The PDK used here is IHP SG13G2 with a modified .lib file: the timing, capacitance and power values were changed, while the .lef, .gds and wire RC files are unchanged. All results below are for the modified .lib, and differ from what the original PDK gives.

### src/rtl/pcie_cfg_cpl_decoder.sv
// Requester Completion sink for configuration requests: matches each completion
// against the single outstanding CfgRd0/CfgWr0 and reports data, status and timeouts.
module pcie_cfg_cpl_decoder #(
    parameter int          C_DATA_WIDTH        = 128,
    parameter int          KEEP_WIDTH          = C_DATA_WIDTH / 32,
    parameter int          AXI4_RC_TUSER_WIDTH = 75,
    parameter logic [15:0] REQUESTER_ID        = 16'h00AF,
    parameter logic [7:0]  EXPECTED_TAG        = 8'h00,
    parameter logic [19:0] TIMEOUT_CYCLES      = 20'd500000
) (
    input  logic                           user_clk,
    input  logic                           reset,
    input  logic [C_DATA_WIDTH-1:0]        rc_tdata,
    input  logic [KEEP_WIDTH-1:0]          rc_tkeep,
    input  logic [AXI4_RC_TUSER_WIDTH-1:0] rc_tuser,
    input  logic                           rc_tlast,
    input  logic                           rc_tvalid,
    output logic                           rc_tready,
    input  logic                           cpl_expect,
    input  logic                           cpl_is_read,
    input  logic [1:0]                     cpl_func_num,
    output logic                           busy,
    output logic                           cpl_done,
    output logic [31:0]                    cpl_data,
    output logic [2:0]                     cpl_status,
    output logic                           cpl_ok,
    output logic                           cpl_timeout,
    output logic                           cpl_unexpected
);

    typedef enum logic {
        ST_IDLE,
        ST_WAIT
    } state_t;

    state_t      state_q, state_d;
    logic        rc_tready_q, rc_tready_d;
    logic        in_pkt_q, in_pkt_d;
    logic [19:0] cnt_q, cnt_d;
    logic        is_read_q, is_read_d;
    logic [1:0]  func_q, func_d;
    logic        cpl_done_q, cpl_done_d;
    logic [31:0] cpl_data_q, cpl_data_d;
    logic [2:0]  cpl_status_q, cpl_status_d;
    logic        cpl_ok_q, cpl_ok_d;
    logic        cpl_timeout_q, cpl_timeout_d;
    logic        cpl_unexpected_q, cpl_unexpected_d;

    // Completion descriptor fields of the first beat.
    logic [3:0]  f_err_code;
    logic [10:0] f_dword_count;
    logic [2:0]  f_status;
    logic        f_poisoned;
    logic [15:0] f_requester_id;
    logic [7:0]  f_tag;
    logic [2:0]  f_function;
    logic [31:0] f_data;

    assign f_err_code     = rc_tdata[15:12];
    assign f_dword_count  = rc_tdata[42:32];
    assign f_status       = rc_tdata[45:43];
    assign f_poisoned     = rc_tdata[46];
    assign f_requester_id = rc_tdata[63:48];
    assign f_tag          = rc_tdata[71:64];
    assign f_function     = rc_tdata[74:72];
    assign f_data         = rc_tdata[127:96];

    logic beat_accept;
    logic sop;
    logic match;

    assign beat_accept = rc_tvalid && rc_tready_q;
    assign sop         = beat_accept && !in_pkt_q;
    assign match       = sop
                      && (f_tag == EXPECTED_TAG)
                      && (f_requester_id == REQUESTER_ID)
                      && (f_function == {1'b0, func_q});

    always_comb begin
        // NOTE: every target gets a default first so no path leaves it unassigned (no latch).
        state_d          = state_q;
        rc_tready_d      = 1'b1;
        in_pkt_d         = in_pkt_q;
        cnt_d            = cnt_q;
        is_read_d        = is_read_q;
        func_d           = func_q;
        cpl_done_d       = 1'b0;
        cpl_data_d       = cpl_data_q;
        cpl_status_d     = cpl_status_q;
        cpl_ok_d         = cpl_ok_q;
        cpl_timeout_d    = cpl_timeout_q;
        cpl_unexpected_d = 1'b0;

        if (beat_accept) begin
            in_pkt_d = !rc_tlast;
        end

        unique case (state_q)
            ST_IDLE: begin
                // Any completion while nothing is outstanding is stray, even if arming now.
                if (sop) begin
                    cpl_unexpected_d = 1'b1;
                end
                if (cpl_expect) begin
                    is_read_d = cpl_is_read;
                    func_d    = cpl_func_num;
                    cnt_d     = '0;
                    state_d   = ST_WAIT;
                end
            end

            ST_WAIT: begin
                if (match) begin
                    cpl_status_d  = f_status;
                    cpl_data_d    = (is_read_q && (f_dword_count == 11'd1) && (f_status == 3'd0))
                                    ? f_data : 32'd0;
                    cpl_ok_d      = (f_status == 3'd0) && (f_err_code == 4'd0) && !f_poisoned;
                    cpl_timeout_d = 1'b0;
                    cpl_done_d    = 1'b1;
                    state_d       = ST_IDLE;
                end else begin
                    if (sop) begin
                        cpl_unexpected_d = 1'b1;
                    end
                    // A match on the last counted cycle takes priority over the timeout.
                    if (cnt_q == TIMEOUT_CYCLES - 20'd1) begin
                        cpl_status_d  = 3'd0;
                        cpl_data_d    = 32'd0;
                        cpl_ok_d      = 1'b0;
                        cpl_timeout_d = 1'b1;
                        cpl_done_d    = 1'b1;
                        state_d       = ST_IDLE;
                    end else begin
                        cnt_d = cnt_q + 20'd1;
                    end
                end
            end

            default: state_d = ST_IDLE;
        endcase
    end

    // NOTE: state updates use non-blocking assignments so every flop samples pre-edge values.
    always_ff @(posedge user_clk) begin
        if (reset) begin
            state_q          <= ST_IDLE;
            rc_tready_q      <= 1'b0;
            in_pkt_q         <= 1'b0;
            cnt_q            <= '0;
            is_read_q        <= 1'b0;
            func_q           <= '0;
            cpl_done_q       <= 1'b0;
            cpl_data_q       <= '0;
            cpl_status_q     <= '0;
            cpl_ok_q         <= 1'b0;
            cpl_timeout_q    <= 1'b0;
            cpl_unexpected_q <= 1'b0;
        end else begin
            state_q          <= state_d;
            rc_tready_q      <= rc_tready_d;
            in_pkt_q         <= in_pkt_d;
            cnt_q            <= cnt_d;
            is_read_q        <= is_read_d;
            func_q           <= func_d;
            cpl_done_q       <= cpl_done_d;
            cpl_data_q       <= cpl_data_d;
            cpl_status_q     <= cpl_status_d;
            cpl_ok_q         <= cpl_ok_d;
            cpl_timeout_q    <= cpl_timeout_d;
            cpl_unexpected_q <= cpl_unexpected_d;
        end
    end

    assign rc_tready      = rc_tready_q;
    assign busy           = (state_q == ST_WAIT);
    assign cpl_done       = cpl_done_q;
    assign cpl_data       = cpl_data_q;
    assign cpl_status     = cpl_status_q;
    assign cpl_ok         = cpl_ok_q;
    assign cpl_timeout    = cpl_timeout_q;
    assign cpl_unexpected = cpl_unexpected_q;

    // Sideband and descriptor bits the decoder does not look at.
    logic unused_bits;
    assign unused_bits = ^{rc_tkeep, rc_tuser, rc_tdata[11:0], rc_tdata[31:16],
                           rc_tdata[47], rc_tdata[95:75]};

endmodule
### config.mk
export PLATFORM = ihp-sg13g2
export DESIGN_NAME = pcie_cfg_cpl_decoder
export DESIGN_NICKNAME = d
export VERILOG_FILES = /design/src/rtl/pcie_cfg_cpl_decoder.sv
export SDC_FILE = /design/constraint.sdc
export NUM_CORES = 1
export LEC_CHECK = 0
export BUFFER_PORTS_ARGS = -buffer_cell sg13g2_buf_1
export CORE_MARGIN = 30
export CORE_UTILIZATION = 44
export CTS_BUF_LIST = sg13g2_buf_4
export DETAILED_ROUTE_END_ITERATION = 10
export LIB_FILES = /design/modified/sg13g2_stdcell_typ_1p20V_25C.lib
export MAX_ROUTING_LAYER = Metal4
export PLACE_DENSITY = 0.84
export SLEW_MARGIN = 5
export SYNTH_ARGS = -nofsm -noshare
export SYNTH_HDL_FRONTEND = slang
export SYNTH_SLANG_ARGS = --single-unit
### constraint.sdc
create_clock -name user_clk -period 2.35 [get_ports user_clk]
set_input_delay 0.3525 -clock user_clk [delete_from_list [all_inputs] [get_ports user_clk]]
set_output_delay 0.3525 -clock user_clk [all_outputs]
set_load 0.005 [all_outputs]
### ihp-sg13g2_excerpts/config.mk
# Some lines of ihp-sg13g2/config.mk
# A value set with ?= is a default, which the design's own settings replace.
export DONT_USE_CELLS += \
sg13g2_lgcp_1 \
sg13g2_sighold \
sg13g2_slgcp_1 \
sg13g2_dfrbp_2
export MIN_ROUTING_LAYER    ?= Metal2
export MAX_ROUTING_LAYER    ?= Metal5
### ihp-sg13g2_excerpts/tech.lef
# Some lines of ihp-sg13g2/lef/sg13g2_tech.lef
LAYER Metal1
  TYPE ROUTING ;
  DIRECTION HORIZONTAL ;
  PITCH 0.42 ;
  WIDTH 0.16 ;
END Metal1
LAYER Metal2
  TYPE ROUTING ;
  DIRECTION VERTICAL ;
  PITCH 0.48 ;
  WIDTH 0.20 ;
END Metal2
LAYER Metal3
  TYPE ROUTING ;
  DIRECTION HORIZONTAL ;
  PITCH 0.42 ;
  WIDTH 0.20 ;
END Metal3
LAYER Metal4
  TYPE ROUTING ;
  DIRECTION VERTICAL ;
  PITCH 0.48 ;
  WIDTH 0.20 ;
END Metal4
LAYER Metal5
  TYPE ROUTING ;
  DIRECTION HORIZONTAL ;
  PITCH 0.42 ;
  WIDTH 0.20 ;
END Metal5
# Some lines of ihp-sg13g2/lef/sg13g2_stdcell.lef
SITE CoreSite
  CLASS CORE ;
  SIZE 0.48 BY 3.78 ;
END CoreSite
### ihp-sg13g2_excerpts/setRC.tcl
# Some lines of ihp-sg13g2/setRC.tcl
# Resistance in kohm and capacitance in pF, per um of wire. Final timing uses extracted values instead.
set_layer_rc -layer Metal2 -resistance 2.53519E-03 -capacitance 1.69121E-04
set_layer_rc -layer Metal3 -resistance 1.54329E-03 -capacitance 1.82832E-04
set_layer_rc -layer Metal4 -resistance 6.31424E-04 -capacitance 1.66454E-04
set_layer_rc -layer Metal5 -resistance 6.84051E-04 -capacitance 8.57431E-05
set_wire_rc -signal -resistance 2.07259E-03 -capacitance 1.73072E-04
set_wire_rc -clock -resistance 2.48603E-03 -capacitance 1.44812E-04
### ihp-sg13g2_excerpts/modified/cells.lib
/* Modified .lib (not the original IHP SG13G2 values) */
/* Excerpt of the modified library that the flow read. It holds, for a selection of cell families,
   the type with the most total area after synthesis of run 1. It also covers part of the worst
   setup path after layout of run 1. Some of that path's arcs have their delay table, with only the
   index points near the path's slews and loads. Further tables are examples, with their first few
   index points only. Other cells, attributes and tables are omitted. */
/* /design/modified/sg13g2_stdcell_typ_1p20V_25C.lib (modified) */
library (sg13g2_stdcell_typ_1p20V_25C) {
  delay_model : table_lookup;
  capacitive_load_unit (1,pf);
  leakage_power_unit : "1pW";
  time_unit : "1ns";
  voltage_unit : "1V";
  nom_voltage : 1.2;
  power_lut_template (POWER_7x7ds1) {
    variable_1 : input_transition_time;
    variable_2 : total_output_net_capacitance;
  }
  lu_table_template (TIMING_DELAY_7x7ds1) {
    variable_1 : input_net_transition;
    variable_2 : total_output_net_capacitance;
  }
  power_lut_template (passive_POWER_7x1ds1) {
    variable_1 : input_transition_time;
  }
  cell (sg13g2_a21oi_1) {
    area : 9.072;
    cell_leakage_power : 130.504;
    pin (Y) {
      direction : "output";
      function : "!((A1*A2)+B1)";
      timing () {
        related_pin : "A1";
        timing_sense : negative_unate;
        timing_type : combinational;
        cell_rise (TIMING_DELAY_7x7ds1) {
          index_1 ("0.0186, 0.0966");
          index_2 ("0.001, 0.0234");
          values ( \
            "0.0713035, 0.271629", \
            "0.110425, 0.320966" \
          );
        }
      }
    }
    pin (A1) {
      direction : "input";
      capacitance : 0.00220016;
      rise_capacitance : 0.00217972;
      fall_capacitance : 0.0022206;
    }
    pin (A2) {
      direction : "input";
      capacitance : 0.00222613;
      rise_capacitance : 0.00225995;
      fall_capacitance : 0.00219231;
    }
    pin (B1) {
      direction : "input";
      capacitance : 0.00210115;
      rise_capacitance : 0.00215262;
      fall_capacitance : 0.00204969;
    }
  }
  cell (sg13g2_and2_1) {
    area : 9.072;
    cell_leakage_power : 192.654;
    pin (X) {
      direction : "output";
      function : "(A*B)";
      timing () {
        related_pin : "A";
        timing_sense : positive_unate;
        timing_type : combinational;
        cell_rise (TIMING_DELAY_7x7ds1) {
          index_1 ("0.0186, 0.0966");
          index_2 ("0.001, 0.0234");
          values ( \
            "0.078894, 0.160748", \
            "0.1172, 0.200212" \
          );
        }
      }
    }
    pin (A) {
      direction : "input";
      capacitance : 0.00241543;
      rise_capacitance : 0.00241715;
      fall_capacitance : 0.0024137;
    }
    pin (B) {
      direction : "input";
      capacitance : 0.00240931;
      rise_capacitance : 0.00246002;
      fall_capacitance : 0.0023586;
    }
  }
  cell (sg13g2_buf_2) {
    area : 9.072;
    pin (X) {
      direction : "output";
      function : "A";
      timing () {
        related_pin : "A";
        timing_sense : positive_unate;
        timing_type : combinational;
        cell_rise (TIMING_DELAY_7x7ds1) {
          index_1 ("0.0966, 0.174");
          index_2 ("0.001, 0.0468");
          values ( \
            "0.117821, 0.207551", \
            "0.148344, 0.239941" \
          );
        }
        cell_fall (TIMING_DELAY_7x7ds1) {
          index_1 ("0.0966, 0.174, 0.3294");
          index_2 ("0.001, 0.0468");
          values ( \
            "0.122634, 0.201788", \
            "0.152689, 0.234243", \
            "0.195091, 0.282639" \
          );
        }
      }
    }
    pin (A) {
      direction : "input";
      capacitance : 0.00188587;
      rise_capacitance : 0.00191736;
      fall_capacitance : 0.00185437;
    }
  }
  cell (sg13g2_buf_8) {
    area : 23.5872;
    cell_leakage_power : 748.105;
    pin (X) {
      direction : "output";
      function : "A";
    }
    pin (A) {
      direction : "input";
      capacitance : 0.00616736;
      rise_capacitance : 0.00627037;
      fall_capacitance : 0.00606436;
    }
  }
  cell (sg13g2_dfrbpq_1) {
    area : 48.9888;
    cell_leakage_power : 924.034;
    pin (Q) {
      direction : "output";
      function : "IQ";
    }
    pin (CLK) {
      direction : "input";
      capacitance : 0.00196647;
      rise_capacitance : 0.00210824;
      fall_capacitance : 0.00180108;
      internal_power () {
        rise_power (passive_POWER_7x1ds1) {
          index_1 ("0.0186, 0.0966, 0.174");
          values ( \
            "0.00695948, 0.00671611, 0.00673275" \
          );
        }
      }
    }
    pin (D) {
      direction : "input";
      capacitance : 0.00100793;
      rise_capacitance : 0.00100077;
      fall_capacitance : 0.0010151;
    }
    pin (RESET_B) {
      direction : "input";
      capacitance : 0.00361153;
      rise_capacitance : 0.00361858;
      fall_capacitance : 0.00360565;
    }
    ff (IQ,IQN) {
      clear : "RESET_B'";
      clocked_on : "CLK";
      next_state : "D";
    }
  }
  cell (sg13g2_dfrbpq_2) {
    area : 50.8032;
    pin (Q) {
      direction : "output";
      function : "IQ";
      timing () {
        related_pin : "CLK";
        timing_sense : non_unate;
        timing_type : rising_edge;
        cell_fall (TIMING_DELAY_7x7ds1) {
          index_1 ("0.0186, 0.0966, 0.174");
          index_2 ("0.001, 0.0468");
          values ( \
            "0.27021, 0.371254", \
            "0.331084, 0.432012", \
            "0.372095, 0.473014" \
          );
        }
      }
    }
    pin (CLK) {
      direction : "input";
      capacitance : 0.00197313;
      rise_capacitance : 0.00211514;
      fall_capacitance : 0.00180745;
    }
    pin (D) {
      direction : "input";
      capacitance : 0.00101053;
      rise_capacitance : 0.00100346;
      fall_capacitance : 0.0010176;
    }
    pin (RESET_B) {
      direction : "input";
      capacitance : 0.00364281;
      rise_capacitance : 0.00365017;
      fall_capacitance : 0.00363668;
    }
    ff (IQ,IQN) {
      clear : "RESET_B'";
      clocked_on : "CLK";
      next_state : "D";
    }
  }
  cell (sg13g2_inv_1) {
    area : 5.4432;
    cell_leakage_power : 116.556;
    pin (Y) {
      direction : "output";
      function : "!(A)";
      timing () {
        related_pin : "A";
        timing_sense : negative_unate;
        timing_type : combinational;
        cell_rise (TIMING_DELAY_7x7ds1) {
          index_1 ("0.0186, 0.0966");
          index_2 ("0.001, 0.0234");
          values ( \
            "0.0353713, 0.146023", \
            "0.0685134, 0.219092" \
          );
        }
      }
    }
    pin (A) {
      direction : "input";
      capacitance : 0.00266673;
      rise_capacitance : 0.00271486;
      fall_capacitance : 0.00261861;
    }
  }
  cell (sg13g2_mux2_1) {
    area : 18.144;
    cell_leakage_power : 389.216;
    pin (X) {
      direction : "output";
      function : "(!S*A0)+(S*A1)";
      timing () {
        related_pin : "A0";
        timing_sense : positive_unate;
        timing_type : combinational;
        cell_rise (TIMING_DELAY_7x7ds1) {
          index_1 ("0.0186, 0.0966, 0.174");
          index_2 ("0.001, 0.0234, 0.039");
          values ( \
            "0.104979, 0.198819, 0.257803", \
            "0.152169, 0.246451, 0.305563", \
            "0.184282, 0.27975, 0.339052" \
          );
        }
      }
    }
    pin (A0) {
      direction : "input";
      capacitance : 0.00197419;
      rise_capacitance : 0.00200434;
      fall_capacitance : 0.00194404;
    }
    pin (A1) {
      direction : "input";
      capacitance : 0.00204807;
      rise_capacitance : 0.0020781;
      fall_capacitance : 0.00201805;
    }
    pin (S) {
      direction : "input";
      capacitance : 0.00358572;
      rise_capacitance : 0.00361858;
      fall_capacitance : 0.00355286;
    }
  }
  cell (sg13g2_nand2_1) {
    area : 7.2576;
    cell_leakage_power : 134.055;
    pin (Y) {
      direction : "output";
      function : "!(A*B)";
      internal_power () {
        related_pin : "B";
        rise_power (POWER_7x7ds1) {
          index_1 ("0.0186, 0.0966, 0.174");
          index_2 ("0.001, 0.0234");
          values ( \
            "0.00184142, 0.0019807", \
            "0.00169741, 0.0018522", \
            "0.00180724, 0.00179398" \
          );
        }
      }
    }
    pin (A) {
      direction : "input";
      capacitance : 0.00239532;
      rise_capacitance : 0.00242994;
      fall_capacitance : 0.0023607;
    }
    pin (B) {
      direction : "input";
      capacitance : 0.00247184;
      rise_capacitance : 0.0025697;
      fall_capacitance : 0.00237397;
    }
  }
  cell (sg13g2_nand3_1) {
    area : 9.072;
    pin (Y) {
      direction : "output";
      function : "!(A*B*C)";
      timing () {
        related_pin : "B";
        timing_sense : negative_unate;
        timing_type : combinational;
        cell_rise (TIMING_DELAY_7x7ds1) {
          index_1 ("0.0186, 0.0966");
          index_2 ("0.001, 0.0234");
          values ( \
            "0.046078, 0.145229", \
            "0.0889933, 0.21282" \
          );
        }
      }
    }
    pin (A) {
      direction : "input";
      capacitance : 0.00239021;
      rise_capacitance : 0.00242006;
      fall_capacitance : 0.00236035;
    }
    pin (B) {
      direction : "input";
      capacitance : 0.00249788;
      rise_capacitance : 0.00258538;
      fall_capacitance : 0.00241038;
    }
    pin (C) {
      direction : "input";
      capacitance : 0.00247271;
      rise_capacitance : 0.00257321;
      fall_capacitance : 0.00237221;
    }
  }
  cell (sg13g2_nor2b_2) {
    area : 12.7008;
    pin (Y) {
      direction : "output";
      function : "!(A+!B_N)";
      timing () {
        related_pin : "B_N";
        timing_sense : positive_unate;
        timing_type : combinational;
        cell_rise (TIMING_DELAY_7x7ds1) {
          index_1 ("0.0966, 0.174, 0.3294, 0.6408");
          index_2 ("0.001, 0.0468, 0.078");
          values ( \
            "0.186534, 0.403403, 0.547536", \
            "0.226928, 0.445066, 0.589142", \
            "0.286234, 0.50693, 0.651067", \
            "0.368293, 0.59619, 0.740355" \
          );
        }
      }
    }
    pin (A) {
      direction : "input";
      capacitance : 0.0048209;
      rise_capacitance : 0.00495378;
      fall_capacitance : 0.00468803;
    }
    pin (B_N) {
      direction : "input";
      capacitance : 0.0022784;
      rise_capacitance : 0.00231627;
      fall_capacitance : 0.00224053;
    }
  }
  cell (sg13g2_nor4_1) {
    area : 10.8864;
    cell_leakage_power : 165.605;
    pin (Y) {
      direction : "output";
      function : "!(A+B+C+D)";
    }
    pin (A) {
      direction : "input";
      capacitance : 0.00253874;
      rise_capacitance : 0.00250954;
      fall_capacitance : 0.00256793;
    }
    pin (B) {
      direction : "input";
      capacitance : 0.00255255;
      rise_capacitance : 0.00254479;
      fall_capacitance : 0.0025603;
    }
    pin (C) {
      direction : "input";
      capacitance : 0.00252648;
      rise_capacitance : 0.00253824;
      fall_capacitance : 0.00251471;
    }
    pin (D) {
      direction : "input";
      capacitance : 0.0024077;
      rise_capacitance : 0.00248579;
      fall_capacitance : 0.00232962;
    }
  }
  cell (sg13g2_o21ai_1) {
    area : 9.072;
    cell_leakage_power : 184.894;
    pin (Y) {
      direction : "output";
      function : "!((A1+A2)*B1)";
      timing () {
        related_pin : "A2";
        timing_sense : negative_unate;
        timing_type : combinational;
        cell_fall (TIMING_DELAY_7x7ds1) {
          index_1 ("0.0186, 0.0966, 0.174");
          index_2 ("0.001, 0.0234");
          values ( \
            "0.0550514, 0.187142", \
            "0.0875918, 0.236237", \
            "0.10538, 0.276713" \
          );
        }
      }
      internal_power () {
        related_pin : "B1";
        rise_power (POWER_7x7ds1) {
          index_1 ("0.0186, 0.0966");
          index_2 ("0.001, 0.0234, 0.039");
          values ( \
            "0.00108747, 0.00141724, 0.00141235", \
            "0.000988987, 0.00126568, 0.00129071" \
          );
        }
      }
    }
    pin (A1) {
      direction : "input";
      capacitance : 0.00236009;
      rise_capacitance : 0.00242493;
      fall_capacitance : 0.00229524;
    }
    pin (A2) {
      direction : "input";
      capacitance : 0.00233842;
      rise_capacitance : 0.00246928;
      fall_capacitance : 0.00220756;
    }
    pin (B1) {
      direction : "input";
      capacitance : 0.00224674;
      rise_capacitance : 0.00230973;
      fall_capacitance : 0.00218375;
    }
  }
  cell (sg13g2_or3_1) {
    area : 12.7008;
    cell_leakage_power : 237.75;
    pin (X) {
      direction : "output";
      function : "(A+B+C)";
      timing () {
        related_pin : "A";
        timing_sense : positive_unate;
        timing_type : combinational;
        cell_rise (TIMING_DELAY_7x7ds1) {
          index_1 ("0.0186, 0.0966, 0.174");
          index_2 ("0.001, 0.0234, 0.039");
          values ( \
            "0.0813411, 0.166568, 0.221643", \
            "0.132857, 0.218581, 0.273605", \
            "0.167881, 0.254981, 0.309957" \
          );
        }
      }
    }
    pin (A) {
      direction : "input";
      capacitance : 0.00238669;
      rise_capacitance : 0.00239643;
      fall_capacitance : 0.00237697;
    }
    pin (B) {
      direction : "input";
      capacitance : 0.00232542;
      rise_capacitance : 0.00235923;
      fall_capacitance : 0.00229161;
    }
    pin (C) {
      direction : "input";
      capacitance : 0.00221083;
      rise_capacitance : 0.00229944;
      fall_capacitance : 0.00212224;
    }
  }
  cell (sg13g2_tiehi) {
    area : 7.2576;
    cell_leakage_power : 63.292;
    pin (L_HI) {
      direction : "output";
      function : "1";
    }
  }
  cell (sg13g2_xor2_1) {
    area : 14.5152;
    cell_leakage_power : 301.252;
    pin (X) {
      direction : "output";
      function : "(A^B)";
      timing () {
        related_pin : "A";
        timing_sense : non_unate;
        timing_type : combinational;
        cell_rise (TIMING_DELAY_7x7ds1) {
          index_1 ("0.0186, 0.0966");
          index_2 ("0.001, 0.0234, 0.039");
          values ( \
            "0.107469, 0.348921, 0.51429", \
            "0.159831, 0.409494, 0.575401" \
          );
        }
      }
    }
    pin (A) {
      direction : "input";
      capacitance : 0.00430895;
      rise_capacitance : 0.00436024;
      fall_capacitance : 0.00425766;
    }
    pin (B) {
      direction : "input";
      capacitance : 0.00385171;
      rise_capacitance : 0.00391258;
      fall_capacitance : 0.00379084;
    }
  }
}
The following results are with the modified .lib, not the original.
# Word level (Yosys, flattened, before mapping)
# Cells that the tools add are included.
# totals
input_bits	215
wordCells	64
register_bits	65
# op_classes
n_reduce_logical	20
bitwise	1
add_sub_neg	1
n_mux	23
eq_ne	7
# ops
op	count
$mux 32	3
$mux 20	3
$pmux 20 s2	1
$add 20x1->20 const B	1
$eq 20x19->1 const B	1
$eq 16x8->1 const B	1
$mux 1	12
$eq 11x1->1 const B	1
$logic_and 1x1->1	9
$logic_not 8->1	1
$mux 3	2
$ne 2x2->1 const B	3
$logic_not 4->1	1
$pmux 1 s2	2
$reduce_and 2->1	2
$eq 3x2->1	1
$logic_not 1->1	3
$logic_not 3->1	1
$reduce_and 3->1	1
$reduce_bool 2->1	1
$reduce_or 2->1	1
$not 1->1	1

# Logic depth before layout (Yosys ltp)
# Gate-level depths: netlist of run 1.
# logic_depth
word_depth	7
depth_mapped	9

# Least setup slack after synthesis of run 1
# Ideal clock, no wire load.
# synth_timing
path_kind	flip-flop to flip-flop
from	reg cnt_q[0]
to	reg cnt_q[18]
setup_slack_ns	0.396
path_buffers	0
period_less_slack_ns	1.954
t_arrival_ns	1.741
path_stages_with_launch	7
path_cell_list	dfrbpq_1 nand4_1 nor4_2 and3_1 nand3_1 or3_1 a21oi_2
# synth_via
elab_chain_cells	4
elab_cells_between_ends	7
# synth_lines
item	line_no	source
start, declared	39	logic [19:0] cnt_q, cnt_d;
start signal, assigned	162	cnt_q <= cnt_d;
$add 20x1->20	134	cnt_d = cnt_q + 20'd1;
$mux 20	126	if (cnt_q == TIMEOUT_CYCLES - 20'd1) begin
$mux 20	113	if (match) begin
$pmux 20 s2	98	unique case (state_q)
# Parallel ways exist; a longest one is shown, timed or not. The select of a mux whose other input is x is not followed.
# A chain may end at the register's enable or synchronous reset.

# Final worst setup path of run 1
# layout_timing
from	reg cnt_q[12]
to	reg cnt_q[8]
# layout_via
elab_chain_cells	3
# layout_lines
item	line_no
$eq 20x19->1	126
$ne 2x2->1 (no line)	--
$reduce_and 3->1 (no line)	--
# Every way passes these cells.

# Cells and area after synthesis of run 1, for the excerpt's cell types
# synth_cells_by_type
cell	count	total_area_um2
dfrbpq_1	65	3184.3
o21ai_1	52	471.7
nand2_1	49	355.6
inv_1	50	272.2
a21oi_1	21	190.5
buf_8	7	165.1
nor4_1	10	108.9
or3_1	6	76.2
buf_2	7	63.5
nand3_1	7	63.5
and2_1	5	45.4
xor2_1	3	43.5
mux2_1	1	18.1
tiehi	1	7.3
types not in the excerpt (18)	67	702.2
total	351	5768.0

# Cell delays on the worst setup path of the routed design of run 1
# With extracted wires. A load is pins plus wire; the timer also models wire resistance, so a delay can differ from the table's value at that load.
# layout_launch
path_kind	flip-flop to flip-flop
launch_clock_arrival_ns	0.3349
# layout_path_arcs
cell	arc	edges	input_wire_delay_ns	input_transition_ns	fanout	load_cap_pF	arc_delay_ns	out_arrival_ns
dfrbpq_2	CLK -> Q	rise -> fall	0.0000	0.0480	4	0.0175	0.3294	0.6643
nor4_2	A -> Y	fall -> rise	0.0004	0.0642	1	0.0077	0.2658	0.9305
nor2b_2	B_N -> Y	rise -> rise	0.0001	0.2122	2	0.0071	0.2708	1.2014
nand4_1	C -> Y	rise -> fall	0.0000	0.1243	1	0.0046	0.2194	1.4208
buf_2	A -> X	fall -> fall	0.0000	0.2030	3	0.0180	0.1911	1.6120
buf_1	A -> X	fall -> fall	0.0004	0.0568	5	0.0205	0.1479	1.7603
nand3_1	B -> Y	fall -> rise	0.0002	0.0907	3	0.0080	0.1240	1.8845
buf_2	A -> X	rise -> rise	0.0000	0.0979	7	0.0285	0.1719	2.0564
o21ai_1	A2 -> Y	rise -> fall	0.0006	0.0867	1	0.0033	0.0983	2.1553
a21oi_1	A1 -> Y	fall -> rise	0.0000	0.0681	1	0.0054	0.1366	2.2919
# layout_path_end
t_arrival_ns	2.2920
required_ns	2.4370
setup_slack_ns	0.1450

The following results are with the modified .lib, not the original.
==> summary.txt, run 1 <==
Status
  – Status: complete, but fails checks
  – Failing checks: max-fanout violations

Routing
  – Post-route ant nets: 0
  – Vias per inst: 5.09
  – WL final: 14400 um
  – Via count: 3041
  – DRC viols: 0
  – Initial DRC count: 126
  – Initial DRT Pass Iterations: 4
  – Wire length per cell: between 20 and 25 um

GRT
  – Initial antenna violation count: 0
  – Total track usage: 0.0871
  – Largest net degree at the start of global routing: 17
  – Vias in the first global route: 3097
  – Grt total ovfl: 0
  – Global-route wire length before repair: 21600 um

Floorplan
  – Die Span X: about 170 um
  – Well tap count: 0
  – Area of the die: roughly 30000 um^2
  – Core Area: 13000 um^2
  – Die Y: between 150 and 200 um
  – Initial Utilization: 0.445
  – I/O Pins: 256
  – Row count: 30

Clock network
  – Root Buffer Master: buf_4
  – Sink Count: 65
  – TritonCTS Buffers: 17
  – CTS tree: done
  – Worst-Skew Late Latency: 0.34 ns
  – Post-CTS Hold Fix Bufs: 0
  – Clock Tree Buf Depth: 2
  – Reg clk slew, reported paths: ~0.05 ns
  – H-tree levels: 4

Worst hold path
  – Min-delay worst type: input port to flop
  – Hold wc startpoint: rc_tdata[96]

Timing
  – Fmax achieved: roughly 450 MHz
  – Worst slew pin tran: a little over 0.5 ns
  – Final setup TNS: 0 ns
  – Final setup viols: 0
  – Max-fanout violation count: 1
  – Slew Viols, Final: 0
  – Final cycle utilization of the critical path: 0.938
  – Max_slew headroom: 0.793
  – Final Hold Fails: 0
  – Tmin final: 2.20 ns
  – Skew final: between 0.009 and 0.01 ns

Logic synthesis
  – Syn Inst Count: 351
  – Syn Area/Cell: about 16 um^2
  – Netlist cell types: 32
  – Seq/Total Area, Yosys: 0.552
  – Synthesized flop and latch total: 65
  – Mapped cell area: 5770 um^2
  – Synth warn: 1

Critical path
  – Critical path fanouts, max: 7
  – CP required: about 2.4 ns
  – Critical path origin: cnt_q[12]$_SDFFE_PP0P_
  – Crit Path Class: flop to flop
  – Startpoint Class: flop
  – Worst Setup End Kind: flop
  – R2R Path Start: cnt_q[12]$_SDFFE_PP0P_
  – WP data arrival: between 2 and 2.5 ns

Pwr
  – Pwr/cell area: 194 nW/um^2
  – Switching share of power: 0.196
  – Sw Pwr: 287 uW
  – Combinational power share: 0.054
  – Pleak: about 0.43 uW
  – P_int: 1180 uW
  – Design Power: approximately 1500 uW
  – Worst IR Drop VDD: 4310 uV
  – Share of power burned in registers: 0.647
  – Clock share of power: 0.300

Final layout
  – Most frequent cells in the layout: buf_1 (155), inv_1 (65), tiehi (65)
  – Nets: 799
  – ANT cells: 0
  – Final core utilization: 0.584
  – Area delta synth->final: 31.1%
  – Fillers: 724
  – Share of cells above drive strength 1: 0.0653
  – Commonest non-fill, non-tap cell in the layout: buf_1

Place
  – Hpwl dp: 12100 um
  – IO buf count: 126
  – RePlAce Congestion: 0.731

Flow run
  – Max_cap viols: 0
layer usage:
layer	GRT usage	vias up	wire, um
Metal5	-	-	0
Metal4	0	0	307
Metal3	0.0957	54	6140
Metal2	0.163	1351	7910
Metal1	-	1636	-
state kept, by name, summed over array words and instances, names as in the netlist, 2 cells and up:
signal      count
func_q          2
cpl_status      3
cnt_q          20
cpl_data       32
per-stage QoR:
stage | cell area (um^2) | std cells | hold WS, ns | setup WS (ns)
floorplan | 6230 | 415 | 0.438 | 0.396
global placement | 7170 | 559 | 0.455 | 0.0480
detailed placement | 7170 | 559 | 0.464 | -0.000751
CTS | 7510 | 592 | 0.202 | 0.0815
global route | 7560 | 597 | 0.196 | -0.00955
finish | 7560 | 597 | 0.226 | 0.145
synth_stat cells, drive strengths merged:
cell	number	area, um^2
a21o	2	25.4
a21oi	22	205
and2	5	45.4
and3	3	38.1
buf	17	250
dfrbpq	65	3180
inv	50	272
mux2	1	18.1
nand2	50	367
nand2b	4	36.3
nand3	7	63.5
nand3b	4	50.8
nand4	15	163
nor2	13	98.0
nor2b	3	27.2
nor3	6	54.4
nor4	11	131
o21ai	52	472
or2	4	38.1
or3	7	90.7
or4	4	58.1
tiehi	1	7.26
xnor2	2	29.0
xor2	3	43.5
final timing paths:
check,endpoint,cells after the start,slack [ns]
max,cnt_q[8]$_SDFFE_PP0P_,9,0.15
min,cpl_data[0]$_SDFFE_PP0P_,3,0.23
min reg2reg,cpl_timeout$_SDFFE_PP0P_,2,0.49
max reg2reg,cnt_q[8]$_SDFFE_PP0P_,9,0.15
kinds of logic after synthesis:
kind of cell | after synthesis | synth area share
AO/OA/AOI/OAI | 76 | 0.122
XOR/XNOR | 5 | 0.0126
buffers and inverters | 67 | 0.0906
flip-flops | 65 | 0.552
multiplexers | 1 | 0.00315
other | 1 | 0.00126
AND/OR/NAND/NOR | 136 | 0.219
area by class of cell:
| cell class | count | area [um^2] | area share |
|---|---|---|---|
| Sequential cell | 65 | 3190 | 0.422 |
| Clock buffer | 17 | 247 | 0.0326 |
| Timing Repair Buffer | 167 | 1230 | 0.163 |
| Inverter | 50 | 272 | 0.0360 |
| Multi-Input combinational cell | 218 | 2070 | 0.274 |
| Clock inverter | 15 | 81.6 | 0.0108 |
| Tie cell | 65 | 472 | 0.0624 |
worst max-delay path, cell delays in order, from the launching register on:
cell,delay (ns)
dfrbpq_2,0.33
nor4_2,0.27
nor2b_2,0.27
nand4_1,0.22
buf_2,0.19
buf_1,0.15
nand3_1,0.12
buf_2,0.17
o21ai_1,0.10
a21oi_1,0.14
power groups by stage:
stage | clock, uW | sequential (uW) | combinational, uW
after global placement | 0 | 961 | 72.9
final | 439 | 948 | 78.9
after detailed placement | 0 | 962 | 76.3
after floorplan | 0 | 961 | 42.5
after CTS | 457 | 947 | 76.8
after global routing | 502 | 947 | 91.4
repair_timing:
action                     in CTS  in global routing
gates resized for setup         0                  5
setup buffers                   1                  5
pin swaps                       1                  2
setup endpoints to repair       3                 35
Note: power is estimated with default switching activity, not from simulation.
==> run 2: changes to the inputs <==
CTS_BUF_LIST = sg13g2_buf_2 sg13g2_buf_4 sg13g2_buf_8   (was sg13g2_buf_4)
SLEW_MARGIN = not set   (was 5)
The following results are with the modified .lib, not the original.
==> run 2 against run 1 <==
  * Wire length grew 1.2%
  * Global-route usage increased by 0.097 points
  * Hold slack got worse by 0.033 ns
  * Critical path depth unchanged
  * Clock power up 66%
  * Cell count decreased by 0.17%
  * Design area increased by 2.5%
  * Fmax is 0.61% higher
  * Utilization grew 1.5 points
  * The flow still finishes with violations (max-fanout violations)
  * Die area is the same
==> summary.txt, run 2 (synthesized netlist as in run 1, its figures left out) <==
Timing
  – Final cycle utilization of the critical path: 0.933 (-0.00572)
  – Tmin final: 2.19 ns (-0.0134 ns)
  – Final Hold Fails: 0 (unchanged)
  – Final setup viols: 0 (unchanged)
  – Worst slew pin tran: 0.514 ns (-0.00455 ns)
  – WHS: 0.193 ns (-0.0334 ns)
  – Max_slew headroom: 0.795 (+0.00181)
  – Slew Viols, Final: 0 (unchanged)
  – Final setup TNS: 0 ns (unchanged)
  – Skew final: 0.00490 ns (-0.00412 ns)
  – Max-fanout violation count: 1 (unchanged)
  – Fmax achieved: 456 MHz (+0.61%)
  – Unrepaired setup endpoints after global routing: false

GRT
  – GRT Metal3 Usage: 0.0956 (-0.000113)
  – Global-route wire length before repair: 21800 um (+0.90%)
  – Routing usage on Metal2: 0.166 (+0.00318)
  – GRT Max-Usage Layer: Metal2
  – Vias in the first global route: 3092 (-0.16%)
  – GRT Metal4 Usage: 0.000145 (+0.000145)
  – Largest net degree at the start of global routing: 17 (unchanged)
  – Grt total ovfl: 0 (unchanged)
  – Total track usage: 0.0880 (+0.000970)
  – Initial antenna violation count: 0 (unchanged)

Routing
  – WL final: 14500 um (+1.2%)
  – Post-route ant nets: 0 (unchanged)
  – Initial DRT Pass Iterations: 4 (unchanged)
  – DRC viols: 0 (unchanged)
  – Initial DRC count: 115 (-8.7%)
  – Via count: 3095 (+1.8%)
  – Vias per inst: 5.19 (+1.9%)
  – Wire length per cell: 24.4 um (+1.3%)

Critical path
  – Critical path fanouts, max: 8 (+1)
  – Reg2Reg Setup Slack: 0.16 ns (about the same)
  – CP top delay family: simple AND/OR/NAND/NOR gates
  – CP required: 2.51 ns (+0.07 ns)
  – R2R Path Start: cnt_q[12]$_SDFFE_PP0P_
  – Worst setup endpoint: cpl_data[21]$_SDFFE_PP0P_
  – Startpoint Class: flop
  – Worst Path Buf+Inv: 3 (unchanged)
  – WP data arrival: 2.36 ns (+0.07 ns)
  – Critical path origin: cnt_q[12]$_SDFFE_PP0P_
  – Crit Path Class: flop to flop
  – Max incr delay on CP: 0.32 ns (about the same)
  – Worst path cell trace: nor4_2 -> nor2b_2 -> nand4_1 -> buf_2 -> nand2_2 -> a21o_1 -> buf_2 -> buf_2 -> o21ai_1
  – CP Depth: 9 (unchanged)
  – FF-to-FF End: cpl_data[21]$_SDFFE_PP0P_
  – Most numerous cell on the critical path: buf_2
  – Worst Setup End Kind: flop
  – Worst path slowest cell: dfrbpq_2
  – R2R cell count: 9 (unchanged)

Clock network
  – Clock Tree Buf Depth: 2 (unchanged)
  – TritonCTS Buffers: 17 (unchanged)
  – Reg clk slew, reported paths: 0.04 ns (about the same)
  – Sink Count: 65 (unchanged)
  – CTS tree: done
  – Worst-Skew Late Latency: 0.38 ns (+0.04 ns)
  – H-tree levels: 4 (unchanged)
  – Root Buffer Master: buf_4

Final layout
  – Final core utilization: 0.598 (+0.0147)
  – Share of cells above drive strength 1: 0.0889 (+0.0236)
  – Area occupied by multi-input gates: 2070 um^2 (unchanged)
  – ANT cells: 0 (unchanged)
  – Commonest non-fill, non-tap cell in the layout: buf_1
  – Most frequent cells in the layout: buf_1 (154), tiehi (65), dfrbpq_1 (64)
  – Storage cell area: 3190 um^2 (about the same)
  – Nets: 798 (-0.13%)
  – Fillers: 707 (-2.3%)
  – Largest register FFs: 32 (unchanged)
  – Area delta synth->final: 34.4%
  – Final instance area: 7750 um^2 (+2.5%)

Floorplan
  – Core Area: 13000 um^2 (unchanged)
  – Row count: 30 (unchanged)
  – Area of the die: 30400 um^2 (unchanged)
  – Die Y: 174 um (unchanged)
  – Die Span X: 174 um (unchanged)
  – Well tap count: 0 (unchanged)
  – I/O Pins: 256 (unchanged)
  – Initial Utilization: 0.445 (unchanged)

Place
  – Hpwl dp: 12100 um (unchanged)
  – IO buf count: 126 (unchanged)
  – RePlAce Congestion: 0.731 (unchanged)
  – Placement-stage cell area: 7170 um^2 (unchanged)

Status
  – Status: complete, but fails checks
  – Failing checks: max-fanout violations

Worst hold path
  – Min-delay worst type: input port to flop

Pwr
  – Pleak: 0.423 uW (-1.6%)
  – Pwr/cell area: 227 nW/um^2 (+17%)
  – Worst IR Drop VDD: 5550 uV (+29%)

Flow run
  – Max_cap viols: 0 (unchanged)
## run 2: per-stage QoR
stage	setup WS (ns)	power (uW)	std cells
2_1_floorplan	0.396	1000	415
3_3_place_gp	0.0480	1030	559
3_5_place_dp	-0.000751	1040	559
4_1_cts	0.0612	1770	592
5_1_grt	0.00111	1830	596
6_report	0.158	1760	596
## run 2: report_power, final
part | internal, uW | total, uW | switching (uW)
sequential | 947 | 950 | 3.44
combinational | 30.6 | 79.4 | 48.7
clock | 462 | 729 | 266
total | 1440 | 1760 | 319
## run 2: worst register-to-register path, delay by kind of cell (launching register included)
family	cells	stage delay (ns)
DFF	1	0.32
AOI/OAI and AO/OA	2	0.34
and+or+nand+nor	4	0.81
buffers and inverters	3	0.52
## run 2: routing by layer
| metal | routed length, um | vias up |
|---|---|---|
| Metal2 | 8000 | 1364 |
| Metal1 | - | 1644 |
| Metal4 | 438 | 0 |
| Metal5 | 0 | - |
| Metal3 | 6090 | 87 |
## run 2: timing repair
action	in CTS	in global routing
setup buffers	1	4
endpoints found under the setup margin	2	35
resized for setup	0	4
hold buffers	0	0
pin swaps	1	3
## run 2: how the worst min path moves through the flow
| stage | from | slack [ns] | to | cells after the start |
|---|---|---|---|---|
| 5_1_grt | rc_tdata[110] | 0.16 | cpl_data[14]$_SDFFE_PP0P_ | 3 |
| 2_1_floorplan | in_pkt_q$_SDFFE_PP0P_ | 0.44 | in_pkt_q$_SDFFE_PP0P_ | 2 |
| 4_1_cts | rc_tdata[96] | 0.17 | cpl_data[0]$_SDFFE_PP0P_ | 3 |
| 3_5_place_dp | cpl_timeout$_SDFFE_PP0P_ | 0.46 | cpl_timeout$_SDFFE_PP0P_ | 2 |
| 3_3_place_gp | in_pkt_q$_SDFFE_PP0P_ | 0.46 | in_pkt_q$_SDFFE_PP0P_ | 2 |
| 6_report | rc_tdata[96] | 0.19 | cpl_data[0]$_SDFFE_PP0P_ | 3 |
## run 2: area by class of cell
class / count / area share
clock buffer: 32 / 0.0681
multi-input combinational: 218 / 0.267
tie: 65 / 0.0608
timing repair buffer: 166 / 0.158
inverter: 50 / 0.0351
sequential: 65 / 0.411
==> run 3: changes to the inputs <==
CORE_UTILIZATION = 43   (was 44)
CTS_BUF_LIST = not set   (was sg13g2_buf_2 sg13g2_buf_4 sg13g2_buf_8)
PLACE_DENSITY = 0.82   (was 0.84)
The following results are with the modified .lib, not the original.
==> run 3 against run 2 <==
  * The run still ends with max-fanout violations unresolved
  * Via count fell by 2.1%
  * Worst setup slack improved by 0.023 ns
  * Register-to-register slack better by 0.02 ns
  * Combinational power down 3.0%
  * Cell count rose by 0.17%
  * Sequential cell count did not move
  * Critical path type unchanged
  * Highest routed layer unchanged
==> summary.txt, run 3 (synthesized netlist as in run 1, its figures left out) <==
Worst hold path
  – Min-delay worst type: input port to flop
  – Hold path endpoint: cpl_data[31]$_SDFFE_PP0P_
  – Hold wc startpoint: rc_tdata[127]
  – Hold path cells: 3 (unchanged)

Critical path
  – CP top delay family: simple AND/OR/NAND/NOR gates
  – Worst Setup End Kind: flop
  – FF-to-FF End: cnt_q[18]$_SDFFE_PP0P_
  – Crit Path Class: flop to flop
  – Reg2Reg Setup Slack: 0.18 ns (+0.02 ns)
  – Startpoint Class: flop
  – Worst Path Buf+Inv: 2 (-1)
  – WP data arrival: 2.34 ns (-0.02 ns)
  – Worst path slowest cell: dfrbpq_1
  – R2R cell count: 8 (-1)
  – Most numerous cell on the critical path: buf_1
  – Max incr delay on CP: 0.30 ns (-0.02 ns)
  – R2R Path Start: cnt_q[11]$_SDFFE_PP0P_
  – Worst path cell trace: buf_1 -> nand4_1 -> buf_1 -> nor4_2 -> and3_1 -> nand3_1 -> or3_1 -> a21oi_2
  – CP required: 2.52 ns (about the same)
  – Critical path fanouts, max: 5 (-3)

Pwr
  – P_int: 1440 uW (about the same)
  – Design Power: 1740 uW (-0.85%)
  – Combinational power share: 0.044 (about the same)
  – Clock share of power: 0.411 (-0.003)
  – Pleak: 0.435 uW (+3.0%)
  – Pwr/cell area: 225 nW/um^2 (-0.78%)
  – Sw Pwr: 305 uW (-4.4%)
  – Worst IR Drop VDD: 2800 uV (-50%)
  – Share of power burned in registers: 0.545 (+0.005)
  – Switching share of power: 0.175 (-0.00643)

Timing
  – Max-fanout violation count: 1 (unchanged)
  – Slew Viols, Final: 0 (unchanged)
  – Skew final: 0.00383 ns (-0.00107 ns)
  – Worst slew pin tran: 0.476 ns (-0.0376 ns)
  – Final Hold Fails: 0 (unchanged)
  – Tmin final: 2.17 ns (-0.0226 ns)
  – Final cycle utilization of the critical path: 0.923 (-0.00960)
  – Fmax achieved: 461 MHz (+1.0%)
  – Final setup viols: 0 (unchanged)
  – Max_slew headroom: 0.810 (+0.0150)

Place
  – Placement-stage cell area: 7170 um^2 (about the same)
  – IO buf count: 126 (unchanged)
  – Hpwl dp: 11900 um (-1.7%)
  – RePlAce Congestion: 0.741 (+1.3%)

Final layout
  – Area delta synth->final: 34.3% (about the same)
  – Final instance area: 7750 um^2 (about the same)
  – Share of cells above drive strength 1: 0.0854 (-0.00350)
  – Area occupied by multi-input gates: 2060 um^2 (-0.44%)
  – Largest register FFs: 32 (unchanged)
  – ANT cells: 0 (unchanged)
  – Fillers: 708 (+0.14%)
  – Nets: 799 (+0.13%)
  – Most frequent cells in the layout: buf_1 (156), dfrbpq_1 (65), tiehi (65)
  – Storage cell area: 3180 um^2 (about the same)
  – Commonest non-fill, non-tap cell in the layout: buf_1

GRT
  – GRT Metal4 Usage: 0 (-0.000145)
  – Total track usage: 0.0837 (-0.00430)
  – Routing usage on Metal2: 0.157 (-0.00901)
  – Grt total ovfl: 0 (unchanged)
  – Largest net degree at the start of global routing: 17 (unchanged)
  – GRT Max-Usage Layer: Metal2
  – Global-route wire length before repair: 20700 um (-5.2%)
  – GRT Metal3 Usage: 0.0917 (-0.00387)
  – Initial antenna violation count: 0 (unchanged)
  – Vias in the first global route: 3073 (-0.61%)

Routing
  – WL final: 14000 um (-3.6%)
  – Initial DRT Pass Iterations: 4 (unchanged)
  – Post-route ant nets: 0 (unchanged)
  – Via count: 3031 (-2.1%)
  – Vias per inst: 5.08 (-2.2%)
  – Initial DRC count: 135 (+17%)
  – Wire length per cell: 23.5 um (-3.8%)
  – DRC viols: 0 (unchanged)

Floorplan
  – Row count: 30 (unchanged)
  – Die Y: 176 um (+0.76%)
  – Core Area: 13100 um^2 (+0.84%)
  – Area of the die: 30900 um^2 (+1.5%)
  – Well tap count: 0 (unchanged)
  – Die Span X: 176 um (+0.76%)
  – Initial Utilization: 0.442 (-0.00371)
  – I/O Pins: 256 (unchanged)

Clock network
  – TritonCTS Buffers: 17 (unchanged)
  – Sink Count: 65 (unchanged)
  – Worst-Skew Late Latency: 0.38 ns (about the same)
  – Root Buffer Master: buf_4
  – CTS tree: done
  – Reg clk slew, reported paths: 0.04 ns (about the same)
  – H-tree levels: 4 (unchanged)
  – Post-CTS Hold Fix Bufs: 0 (unchanged)
  – Clock Tree Buf Depth: 2 (unchanged)

Status
  – Status: complete, but fails checks
  – Failing checks: max-fanout violations

Flow run
  – Max_cap viols: 0 (unchanged)
run 3: routing by layer:
metal,wire length [um],part of all wire
Metal2,7690,0.55
Metal3,5920,0.42
Metal4,398,0.028
Metal5,0,0
run 3: power groups by stage:
stage / Combinational [uW] / Sequential, uW / Clock [uW]
global placement: 70.8 / 961 / 0
finish: 77.0 / 950 / 716
global route: 88.3 / 950 / 781
floorplan: 42.5 / 961 / 0
CTS: 74.1 / 950 / 735
detailed placement: 73.6 / 962 / 0
run 3: worst max-delay path by stage:
stage | start | end | slack [ns] | cells past startpoint
2_1_floorplan | rc_tdata[56] | cnt_q[17]$_SDFFE_PP0P_ | 0.40 | 8
3_3_place_gp | rc_tdata[56] | cnt_q[16]$_SDFFE_PP0P_ | 0.06 | 10
3_5_place_dp | rc_tdata[56] | cpl_data[3]$_SDFFE_PP0P_ | -0.05 | 9
4_1_cts | cnt_q[12]$_SDFFE_PP0P_ | cpl_data[20]$_SDFFE_PP0P_ | 0.08 | 8
5_1_grt | cnt_q[9]$_SDFFE_PP0P_ | cnt_q[18]$_SDFFE_PP0P_ | -0.01 | 8
6_report | cnt_q[11]$_SDFFE_PP0P_ | cnt_q[18]$_SDFFE_PP0P_ | 0.18 | 8
run 3: cell type report:
type / count / share of cell area
clock buffer: 32 / 0.0681
timing repair buffer: 167 / 0.159
sequential: 65 / 0.411
tie: 65 / 0.0609
multi-input combinational: 218 / 0.266
inverter: 50 / 0.0351
run 3: worst reg2reg max path: stages, from the launching register on:
cell and delay (ns):
dfrbpq_1 0.30, buf_1 0.15, nand4_1 0.19, buf_1 0.16
nor4_2 0.29, and3_1 0.24, nand3_1 0.26, or3_1 0.26
a21oi_2 0.11
run 3: what timing repair did:
action	in CTS	in global routing
setup endpoints to repair	0	42
resized for setup	0	5
setup buffers	0	5
run 3: metrics by stage:
step	util	setup TNS, ns	cells	hold WS, ns	worst slack, ns
floorplan	-	0	415	0.438	0.396
global placement	0.549	0	560	0.456	0.0630
detailed placement	0.549	-0.127	560	0.465	-0.0546
CTS	0.589	0	592	0.181	0.0755
global route	0.593	-0.0106	597	0.156	-0.0106
finish	0.593	0	597	0.199	0.181
